$ cat config.mk
export PLATFORM = ihp-sg13g2
export DESIGN_NAME = reg_rename_file_flat
export DESIGN_NICKNAME = d
export VERILOG_FILES = /design/src/rtl/reg_rename_file_pkg.sv /design/src/rtl/reg_rename_file_if.sv /design/src/rtl/reg_rename_file_read_port.sv /design/src/rtl/reg_rename_file.sv /design/src/flat_wrapper.sv
export SDC_FILE = /design/constraint.sdc
export NUM_CORES = 2
export LEC_CHECK = 0
export BUFFER_PORTS_ARGS = -buffer_cell sg13g2_buf_4
export CORE_MARGIN = 18
export CORE_UTILIZATION = 30
export CTS_CLUSTER_DIAMETER = 80
export CTS_CLUSTER_SIZE = 8
export DETAILED_ROUTE_END_ITERATION = 10
export PLACE_DENSITY = 0.44
export SYNTH_ARGS = -nofsm -noshare
export SYNTH_HDL_FRONTEND = slang
export SYNTH_SLANG_ARGS = --single-unit
$ cat constraint.sdc
create_clock -name clk_in -period 36.6 [get_ports clk_in]
set_input_delay 7.32 -clock clk_in [delete_from_list [all_inputs] [get_ports clk_in]]
set_output_delay 7.32 -clock clk_in [all_outputs]
set_load 0.005 [all_outputs]
$ cat src/rtl/reg_rename_file_pkg.sv
// rtl/reg_rename_file_pkg.sv - shared widths and id conventions for the rename register file
package reg_rename_file_pkg;

  // Width of ROB indices and rename tags
  localparam int ROB_WIDTH_BIT = 5;
  // Register index width (32 architectural registers)
  localparam int REG_NUM_BIT = 5;
  // x0 is hardwired to zero and is never renamed
  localparam int REG_X0 = 0;
  // A register id of 0 on a rename or commit port means "no operation"
  localparam int NOP_ID = 0;

endpackage

$ cat src/rtl/reg_rename_file_if.sv
// rtl/reg_rename_file_if.sv - ROB commit/rename, decoder operand and ROB query signal bundle
interface reg_rename_file_if #(
  parameter int ROB_SIZE_BIT = reg_rename_file_pkg::ROB_WIDTH_BIT,
  parameter int REG_NUM_BIT  = reg_rename_file_pkg::REG_NUM_BIT
);
  logic                    rdy_in;
  logic                    clear_flag;
  logic [REG_NUM_BIT-1:0]  new_reg_id;
  logic [ROB_SIZE_BIT-1:0] new_ROB_id;
  logic [REG_NUM_BIT-1:0]  write_reg_id;
  logic [31:0]             write_val;
  logic [ROB_SIZE_BIT-1:0] write_ROB_id;
  logic [REG_NUM_BIT-1:0]  rs1_reg;
  logic [REG_NUM_BIT-1:0]  rs2_reg;
  logic                    rs1_ready;
  logic [31:0]             rs1_val;
  logic [ROB_SIZE_BIT-1:0] rs1_tag;
  logic                    rs2_ready;
  logic [31:0]             rs2_val;
  logic [ROB_SIZE_BIT-1:0] rs2_tag;
  logic [ROB_SIZE_BIT-1:0] rob_q1_id;
  logic                    rob_q1_ready;
  logic [31:0]             rob_q1_val;
  logic [ROB_SIZE_BIT-1:0] rob_q2_id;
  logic                    rob_q2_ready;
  logic [31:0]             rob_q2_val;

  modport slave (
    input  rdy_in, clear_flag, new_reg_id, new_ROB_id, write_reg_id, write_val, write_ROB_id,
    input  rs1_reg, rs2_reg, rob_q1_ready, rob_q1_val, rob_q2_ready, rob_q2_val,
    output rs1_ready, rs1_val, rs1_tag, rs2_ready, rs2_val, rs2_tag, rob_q1_id, rob_q2_id
  );

  modport master (
    output rdy_in, clear_flag, new_reg_id, new_ROB_id, write_reg_id, write_val, write_ROB_id,
    output rs1_reg, rs2_reg, rob_q1_ready, rob_q1_val, rob_q2_ready, rob_q2_val,
    input  rs1_ready, rs1_val, rs1_tag, rs2_ready, rs2_val, rs2_tag, rob_q1_id, rob_q2_id
  );

endinterface

$ cat src/rtl/reg_rename_file_read_port.sv
// rtl/reg_rename_file_read_port.sv - one operand lookup with ROB query mux; optional REG_COMMIT_BYPASS_EN
module reg_read_port
  import reg_rename_file_pkg::*;
#(
  parameter int ROB_SIZE_BIT = reg_rename_file_pkg::ROB_WIDTH_BIT,
  parameter int REG_NUM_BIT  = reg_rename_file_pkg::REG_NUM_BIT
) (
  input  logic [REG_NUM_BIT-1:0]  rd_reg,
  input  logic [2**REG_NUM_BIT-1:0] busy,
  input  logic [ROB_SIZE_BIT-1:0] tag [2**REG_NUM_BIT],
  input  logic [31:0]             val [2**REG_NUM_BIT],
  input  logic [REG_NUM_BIT-1:0]  write_reg_id,
  input  logic [ROB_SIZE_BIT-1:0] write_ROB_id,
  input  logic [31:0]             write_val,
  input  logic                    rob_ready,
  input  logic [31:0]             rob_val,
  output logic                    ready,
  output logic [31:0]             rd_val,
  output logic [ROB_SIZE_BIT-1:0] rd_tag,
  output logic [ROB_SIZE_BIT-1:0] rob_id
);

  logic pending;

`ifndef REG_COMMIT_BYPASS_EN
  // Commit inputs only matter when the commit bypass is built in
  logic unused_commit;
  assign unused_commit = ^{write_reg_id, write_ROB_id, write_val};
`endif

  // Resolve the operand from the file, the ROB query, or leave it as a tag
  always_comb begin
    pending = (rd_reg != '0) && busy[rd_reg];
    ready   = 1'b1;
    rd_val  = val[rd_reg];
    rd_tag  = '0;
    rob_id  = '0;
    if (pending) begin
      rob_id = tag[rd_reg];
      rd_tag = tag[rd_reg];
`ifdef REG_COMMIT_BYPASS_EN
      if ((write_reg_id == rd_reg) && (tag[rd_reg] == write_ROB_id)) begin
        rd_val = write_val;
      end else
`endif
      if (rob_ready) begin
        rd_val = rob_val;
      end else begin
        ready  = 1'b0;
        rd_val = '0;
      end
    end
  end

endmodule

$ cat src/rtl/reg_rename_file.sv
// rtl/reg_rename_file.sv - architectural register file with per-register rename tags
module reg_rename_file
  import reg_rename_file_pkg::*;
#(
  parameter int ROB_SIZE_BIT = reg_rename_file_pkg::ROB_WIDTH_BIT,
  parameter int REG_NUM_BIT  = reg_rename_file_pkg::REG_NUM_BIT
) (
  input logic              clk_in,
  input logic              rst_in,
  reg_rename_file_if.slave bus
);

  localparam int NREG = 2 ** REG_NUM_BIT;

  logic [31:0]             val_q [NREG];
  logic [31:0]             val_d [NREG];
  logic [NREG-1:0]         busy_q;
  logic [NREG-1:0]         busy_d;
  logic [ROB_SIZE_BIT-1:0] tag_q [NREG];
  logic [ROB_SIZE_BIT-1:0] tag_d [NREG];

  // Next state: commit writes value, clear drops all busy, rename overrides commit
  always_comb begin
    val_d  = val_q;
    busy_d = busy_q;
    tag_d  = tag_q;
    if (bus.rdy_in) begin
      if (bus.write_reg_id != '0) begin
        val_d[bus.write_reg_id] = bus.write_val;
        if ((tag_q[bus.write_reg_id] == bus.write_ROB_id) && (bus.new_reg_id != bus.write_reg_id)) begin
          busy_d[bus.write_reg_id] = 1'b0;
        end
      end
      if (bus.clear_flag) begin
        busy_d = '0;
      end else if (bus.new_reg_id != '0) begin
        busy_d[bus.new_reg_id] = 1'b1;
        tag_d[bus.new_reg_id]  = bus.new_ROB_id;
      end
    end
    val_d[REG_X0]  = '0;
    busy_d[REG_X0] = 1'b0;
    tag_d[REG_X0]  = '0;
  end

  // Register state with asynchronous clear
  always_ff @(posedge clk_in or posedge rst_in) begin
    if (rst_in) begin
      busy_q <= '0;
      for (int i = 0; i < NREG; i++) begin
        val_q[i] <= '0;
        tag_q[i] <= '0;
      end
    end else begin
      busy_q <= busy_d;
      val_q  <= val_d;
      tag_q  <= tag_d;
    end
  end

  reg_read_port #(.ROB_SIZE_BIT(ROB_SIZE_BIT), .REG_NUM_BIT(REG_NUM_BIT)) u_port1 (
    .rd_reg       (bus.rs1_reg),
    .busy         (busy_q),
    .tag          (tag_q),
    .val          (val_q),
    .write_reg_id (bus.write_reg_id),
    .write_ROB_id (bus.write_ROB_id),
    .write_val    (bus.write_val),
    .rob_ready    (bus.rob_q1_ready),
    .rob_val      (bus.rob_q1_val),
    .ready        (bus.rs1_ready),
    .rd_val       (bus.rs1_val),
    .rd_tag       (bus.rs1_tag),
    .rob_id       (bus.rob_q1_id)
  );

  reg_read_port #(.ROB_SIZE_BIT(ROB_SIZE_BIT), .REG_NUM_BIT(REG_NUM_BIT)) u_port2 (
    .rd_reg       (bus.rs2_reg),
    .busy         (busy_q),
    .tag          (tag_q),
    .val          (val_q),
    .write_reg_id (bus.write_reg_id),
    .write_ROB_id (bus.write_ROB_id),
    .write_val    (bus.write_val),
    .rob_ready    (bus.rob_q2_ready),
    .rob_val      (bus.rob_q2_val),
    .ready        (bus.rs2_ready),
    .rd_val       (bus.rs2_val),
    .rd_tag       (bus.rs2_tag),
    .rob_id       (bus.rob_q2_id)
  );

endmodule
$ cat src/flat_wrapper.sv
// flat-port wrapper written by rule: the top's interface ports become plain ports
module reg_rename_file_flat import reg_rename_file_pkg::*;
#(
  parameter int ROB_SIZE_BIT = reg_rename_file_pkg::ROB_WIDTH_BIT,
  parameter int REG_NUM_BIT  = reg_rename_file_pkg::REG_NUM_BIT
)
  (clk_in, rst_in, bus_rdy_in, bus_clear_flag, bus_new_reg_id, bus_new_ROB_id, bus_write_reg_id, bus_write_val, bus_write_ROB_id, bus_rs1_reg, bus_rs2_reg, bus_rob_q1_ready, bus_rob_q1_val, bus_rob_q2_ready, bus_rob_q2_val, bus_rs1_ready, bus_rs1_val, bus_rs1_tag, bus_rs2_ready, bus_rs2_val, bus_rs2_tag, bus_rob_q1_id, bus_rob_q2_id);
  reg_rename_file_if #(.ROB_SIZE_BIT(ROB_SIZE_BIT), .REG_NUM_BIT(REG_NUM_BIT)) bus_i ();
  input logic clk_in;
  input logic rst_in;
  input wire logic [$bits(bus_i.rdy_in)-1:0] bus_rdy_in;
  input wire logic [$bits(bus_i.clear_flag)-1:0] bus_clear_flag;
  input wire logic [$bits(bus_i.new_reg_id)-1:0] bus_new_reg_id;
  input wire logic [$bits(bus_i.new_ROB_id)-1:0] bus_new_ROB_id;
  input wire logic [$bits(bus_i.write_reg_id)-1:0] bus_write_reg_id;
  input wire logic [$bits(bus_i.write_val)-1:0] bus_write_val;
  input wire logic [$bits(bus_i.write_ROB_id)-1:0] bus_write_ROB_id;
  input wire logic [$bits(bus_i.rs1_reg)-1:0] bus_rs1_reg;
  input wire logic [$bits(bus_i.rs2_reg)-1:0] bus_rs2_reg;
  input wire logic [$bits(bus_i.rob_q1_ready)-1:0] bus_rob_q1_ready;
  input wire logic [$bits(bus_i.rob_q1_val)-1:0] bus_rob_q1_val;
  input wire logic [$bits(bus_i.rob_q2_ready)-1:0] bus_rob_q2_ready;
  input wire logic [$bits(bus_i.rob_q2_val)-1:0] bus_rob_q2_val;
  output wire logic [$bits(bus_i.rs1_ready)-1:0] bus_rs1_ready;
  output wire logic [$bits(bus_i.rs1_val)-1:0] bus_rs1_val;
  output wire logic [$bits(bus_i.rs1_tag)-1:0] bus_rs1_tag;
  output wire logic [$bits(bus_i.rs2_ready)-1:0] bus_rs2_ready;
  output wire logic [$bits(bus_i.rs2_val)-1:0] bus_rs2_val;
  output wire logic [$bits(bus_i.rs2_tag)-1:0] bus_rs2_tag;
  output wire logic [$bits(bus_i.rob_q1_id)-1:0] bus_rob_q1_id;
  output wire logic [$bits(bus_i.rob_q2_id)-1:0] bus_rob_q2_id;
  assign bus_i.rdy_in = bus_rdy_in;
  assign bus_i.clear_flag = bus_clear_flag;
  assign bus_i.new_reg_id = bus_new_reg_id;
  assign bus_i.new_ROB_id = bus_new_ROB_id;
  assign bus_i.write_reg_id = bus_write_reg_id;
  assign bus_i.write_val = bus_write_val;
  assign bus_i.write_ROB_id = bus_write_ROB_id;
  assign bus_i.rs1_reg = bus_rs1_reg;
  assign bus_i.rs2_reg = bus_rs2_reg;
  assign bus_i.rob_q1_ready = bus_rob_q1_ready;
  assign bus_i.rob_q1_val = bus_rob_q1_val;
  assign bus_i.rob_q2_ready = bus_rob_q2_ready;
  assign bus_i.rob_q2_val = bus_rob_q2_val;
  assign bus_rs1_ready = bus_i.rs1_ready;
  assign bus_rs1_val = bus_i.rs1_val;
  assign bus_rs1_tag = bus_i.rs1_tag;
  assign bus_rs2_ready = bus_i.rs2_ready;
  assign bus_rs2_val = bus_i.rs2_val;
  assign bus_rs2_tag = bus_i.rs2_tag;
  assign bus_rob_q1_id = bus_i.rob_q1_id;
  assign bus_rob_q2_id = bus_i.rob_q2_id;
  reg_rename_file #(.ROB_SIZE_BIT(ROB_SIZE_BIT), .REG_NUM_BIT(REG_NUM_BIT)) u_core (.clk_in(clk_in), .rst_in(rst_in), .bus(bus_i));
endmodule
After elaboration in Yosys (flattened, before gate mapping)

Cells that the tools add are included.

Input port bits: 132
Register bits: 1178

Equality and inequality tests: 2
Bitwise gates (word level): 8
Reductions and logical operators: 13
Magnitude comparators: 12
Mux-type cells: 44

Operator list:

| operator             | number |
|---|---|
| $bwmux W1024         | 1 |
| $mux W32             | 14 |
| $bmux W32 S5         | 2 |
| $bwmux W160          | 1 |
| $demux W32 S5        | 1 |
| $bmux W5 S5          | 3 |
| $mux W5              | 9 |
| $and A32 B32 Y32     | 1 |
| $not A32 Y32         | 1 |
| $or A32 B32 Y32      | 1 |
| $demux W5 S5         | 1 |
| $ge A6 B6 Y1 const B | 4 |
| $lt A5 B6 Y1 const B | 4 |
| $not A5 Y6           | 4 |
| $reduce_bool A5 Y1   | 4 |
| $lt A6 B1 Y1 const B | 2 |
| $bmux W1 S5          | 2 |
| $demux W1 S5         | 2 |
| $ge A5 B1 Y1 const B | 2 |
| $mux W1              | 8 |
| $logic_and A1 B1 Y1  | 7 |
| $eq A5 B5 Y1         | 1 |
| $ne A5 B5 Y1         | 1 |
| $reduce_and A3 Y1    | 1 |
| other kinds (2)      | 2 |

Longest topological paths before layout

Depth after elaboration: 12
Gate-level depth with buffers: 14

Hierarchy

Synthesis repeated with hierarchy kept, for this count alone.

Cells, all modules: 4922
Area, all modules: 122461.9 µm²

Modules (own cells, without submodules):

| module          | area an instance (µm²) | times used | sequential area each (µm²) | cells each |
|---|---|---|---|---|
| reg_rename_file | 86054.4                | 1          | 57708.8                    | 3082 |
| reg_read_port   | 18203.8                | 2          | 0.0                        | 920 |

Least setup slack after synthesis

No wires, ideal clock.

Path kind: input-to-output
From: in bus_rs1_reg[2]
To: out bus_rs1_tag[2]
Slack: 20.681 ns
Arrival time: 8.599 ns
Buffers on the path: 6
Stages: 11
Cells stage by stage: buf_2 > buf_8 > buf_8 > buf_8 > buf_2 > mux4_1 > mux4_1 > nand2_1 > o21ai_1 > and2_1 > buf_1

Word-level cells in the longest chain between the ends: 5
Elaborated cells between the ends (all ways): 9

RTL lines:

| what                  | line               | source |
|---|---|---|
| from (decl)           | flat_wrapper.sv:18 | `input wire logic [$bits(bus_i.rs1_reg)-1:0] bus_rs1_reg;` |
| $not A5 Y6            | --                 |  |
| $bmux W5 S5           | --                 |  |
| $mux W5 (2 in series) | --                 |  |
| $mux W5 (*)           | --                 |  |
| to (decl)             | flat_wrapper.sv:26 | `output wire logic [$bits(bus_i.rs1_tag)-1:0] bus_rs1_tag;` |

Every way passes the cells marked *; elsewhere a longest branch is shown, timed or not. The select of a mux whose other input is x is not followed.

Worst setup path in the final report

From: in bus_rs2_reg[0]
To: out bus_rs2_val[23]

Word-level cells in the longest chain between the ends: 5
Elaborated cells between the ends (all ways): 9

RTL lines:

| what                                         | line                            | source |
|---|---|---|
| from (decl)                                  | flat_wrapper.sv:19              | `input wire logic [$bits(bus_i.rs2_reg)-1:0] bus_rs2_reg;` |
| $not A5 Y6 (not written as such)             | reg_rename_file_read_port.sv:35 | `rd_val = val[rd_reg];` |
| $bmux W32 S5                                 | reg_rename_file_read_port.sv:35 |  |
| $mux W32 (not written as such) (2 in series) | reg_rename_file_read_port.sv:35 |  |
| $mux W32 (*)                                 | reg_rename_file_read_port.sv:38 | `if (pending) begin` |
| to (decl)                                    | flat_wrapper.sv:28              | `output wire logic [$bits(bus_i.rs2_val)-1:0] bus_rs2_val;` |

Marks and branches as above.

==> metrics.md <==
| Metric | Value |
|---|---|
| CP max FO | 8 |
| Yosys cell types | 35 |
| CTS Buffer Depth | 4 |
| Final min period | 18520 ps |
| Syn_area_per_cell | between 20 and 25 um^2 |
| Well tap count | 0 |
| Synth warn | 1 |
| Status | finished, violations left |
| WL final | 346000 um |
| Layout cell share with drive strength beyond 1 | 0.0856 |
| Failing checks | max-fanout violations |
| RePlAce Congestion | 0.485 |
| Final setup TNS | 0 ps |
| TritonRoute pass-1 iters | 4 |
| Post-DP Area | between 100000 and 150000 um^2 |
| Syn Inst Count | 4946 |
| Primary FF master, synth | dfrbpq_1 |
| TritonCTS buffer count | 206 |
| Setup WS pre-CTS | 18060 ps |
| First-pass GRT wire length | between 400000 and 500000 um |
| Initial DRC count | 2369 |
| Max Cap Violations | 0 |
| Die width | 675 um |
| Final hold violations | 0 |
| Clock latency on the worst-skew pair | 450 ps |
| Min-delay worst type | flop to flop |
| Antenna viol nets, final | 0 |
| Maximum vdd drop | 0.418 mV |
| DP HPWL | 254000 um |
| Clock slew at reported path FFs | 20 ps |
| Top cells by area, synth | dfrbpq_1 47%, mux2_1 23%, mux4_1 16% |
| Vias/cell | 7.88 |
| # setup viols final | 0 |
| Vias in the first global route | 47900 |
| Crit Path Category | primary input to primary output |
| Final Worst Setup Slack | 18080 ps |
| Yosys reg bits | 1178 |
| Reg2reg setup slack | 34320 ps |
| Worst setup EP type | primary output |
| CTS Hold Bufs | 0 |
| CTS H-tree lvls | 5 |
| Area share of the largest cell type after synthesis | 0.471 |
| Pleak | around 18000 nW |
| Initial antenna violation count | 3 |
| Area of the mapped netlist | ~120000 um^2 |
| Max Clk Rate | 54.0 MHz |
| Total gr overflow | 0 |
| Clock skew | 15.1 ps |
| Most frequent cells after synthesis | 1555 x mux2_1, 1178 x dfrbpq_1, 524 x mux4_1, 275 x buf_1, 236 x buf_2 |
| Clock Root Buffer | buf_16 |
| DR WL/cell | 61.3 um |
| Cell with the most instances after synthesis | mux2_1 |
| Sink Count | roughly 1200 |
| Startpoint Class | primary input |
| Number of cells on the worst reg-to-reg path | 10 |
| Total GRT Usage | 0.0954 |
| Final Max Tran Viols | 0 |
| WHS | 321 ps |
| # rows | 168 |
| Hold path cells | 2 |
| Chip Height | 675 um |
| Area Growth Syn to Fin | 10.6% |
| Biggest area consumer among synthesized cells | dfrbpq_1 |
| Net total in the final layout | ~5700 |
| Register area share after synthesis | 0.471 |
| PwrDens | 29.6 nW/um^2 |
| RSZ-0062 raised after global routing | no |
| Largest net degree at the start of global routing | 17 |
| Initial Util | 0.302 |
| Post-CTS setup buffer count | 0 |
| Routed via count | 44400 |
| Synth Net Count | just over 5000 |
| Core area | 405000 um^2 |
| Worst EP arrival | between 10000 and 15000 ps |
| Worst-margin pin slew | 1350 ps |
| Period Utilization, post-route | 0.506 |
| CTS resizes | 0 |
| WP data required | slightly below 30000 ps |
| Final instance area | between 100000 and 150000 um^2 |
| Drc violations | 0 |
| I/O pins | 218 |
| Max-fanout violation count | 2 |
| Worst relative slew slack | 0.463 |
| CTS tree | built |
| Die Area | 455000 um^2 |
| Port Buffers | 217 |
[final timing paths]
path	startpoint	to
worst max-delay path	bus_rs2_reg[0]	bus_rs2_val[23]
worst min-delay path	u_core.busy_q[4]	u_core.busy_q[4]
worst max register to register	u_core.tag_q[124]	u_core.busy_q[28]
worst min register to register	u_core.busy_q[4]	u_core.busy_q[4]
max in group asynchronous	rst_in	u_core.tag_q[38]
min in group asynchronous	rst_in	u_core.val_q[593]
[worst max-delay path: stages]
cell and delay [ps]:
buf_4 110, buf_1 250, buf_1 200, buf_1 310
buf_1 380, buf_1 410, buf_1 330, buf_1 380
buf_1 400, buf_1 280, mux4_1 280, mux2_1 120
a21oi_1 80, o21ai_1 90, mux2_1 140, buf_4 80
[flip-flops by register name, summed over array words and instances, names as in the netlist]
signal	cells
u_core.tag_q	155
u_core.val_q	992
u_core.busy_q	31
[layout make-up]
cell class,count,area [um^2]
Antenna cell,8,43.5
Clock buffer,218,9800
Clock inverter,23,154
Fill cell,24900,270000
Inverter,21,116
Multi-Input combinational cell,3114,58200
Sequential cell,1178,57700
Timing Repair Buffer,1078,9400
[power by group]
| part | total [mW] | internal, mW | switching (mW) |
|---|---|---|---|
| logic | 0.524 | 0.323 | 0.200 |
| registers | 2.17 | 2.05 | 0.123 |
| clock network | 1.32 | 0.862 | 0.442 |
| total | 4.01 | 3.23 | 0.764 |
[cells in the final DEF, fill, tap and decap left out, drive strengths merged]
| master | instances |
|---|---|
| buf | 1296 |
| and2 | 89 |
| nor2 | 70 |
| antennanp | 8 |
| a21oi | 153 |
| nor3 | 65 |
| nand2b | 64 |
| nand3b | 3 |
| dfrbpq | 1178 |
| mux2 | 1555 |
| nor4 | 5 |
| a22oi | 37 |
| xor2 | 7 |
| and4 | 1 |
| or3 | 2 |
| nand3 | 73 |
| nor2b | 107 |
| or2 | 2 |
| a221oi | 94 |
| xnor2 | 1 |
| and3 | 3 |
| nand2 | 80 |
| nand4 | 34 |
| o21ai | 144 |
| mux4 | 524 |
| or4 | 1 |
| inv | 44 |
[through the flow]
stage,utilization,std cells,power [mW]
final,0.334,5640,4.01
after CTS,0.334,5632,4.00
after detailed placement,0.309,5391,2.71
after floorplan,-,4946,2.68
after global routing,0.334,5632,4.12
after global placement,0.309,5391,2.71
[kinds of logic after synthesis]
family                    after synthesis  share of synthesized area
AOI/OAI and AO/OA                     428                     0.0375
xor gates and xnor gates                8                   0.000948
buffers and inverters                 654                     0.0533
DFF                                  1178                      0.471
muxes                                2079                      0.393
and+or+nand+nor                       599                     0.0436
[layer usage]
metal   vias to the layer above  wire length [um]  GRT usage
Metal5                        -                15          0
Metal3                      629            167000      0.167
Metal4                        4              6560    0.00193
Metal1                    21500                 -          -
Metal2                    22300            172000      0.216
Note: power is estimated with default switching activity, not from simulation.
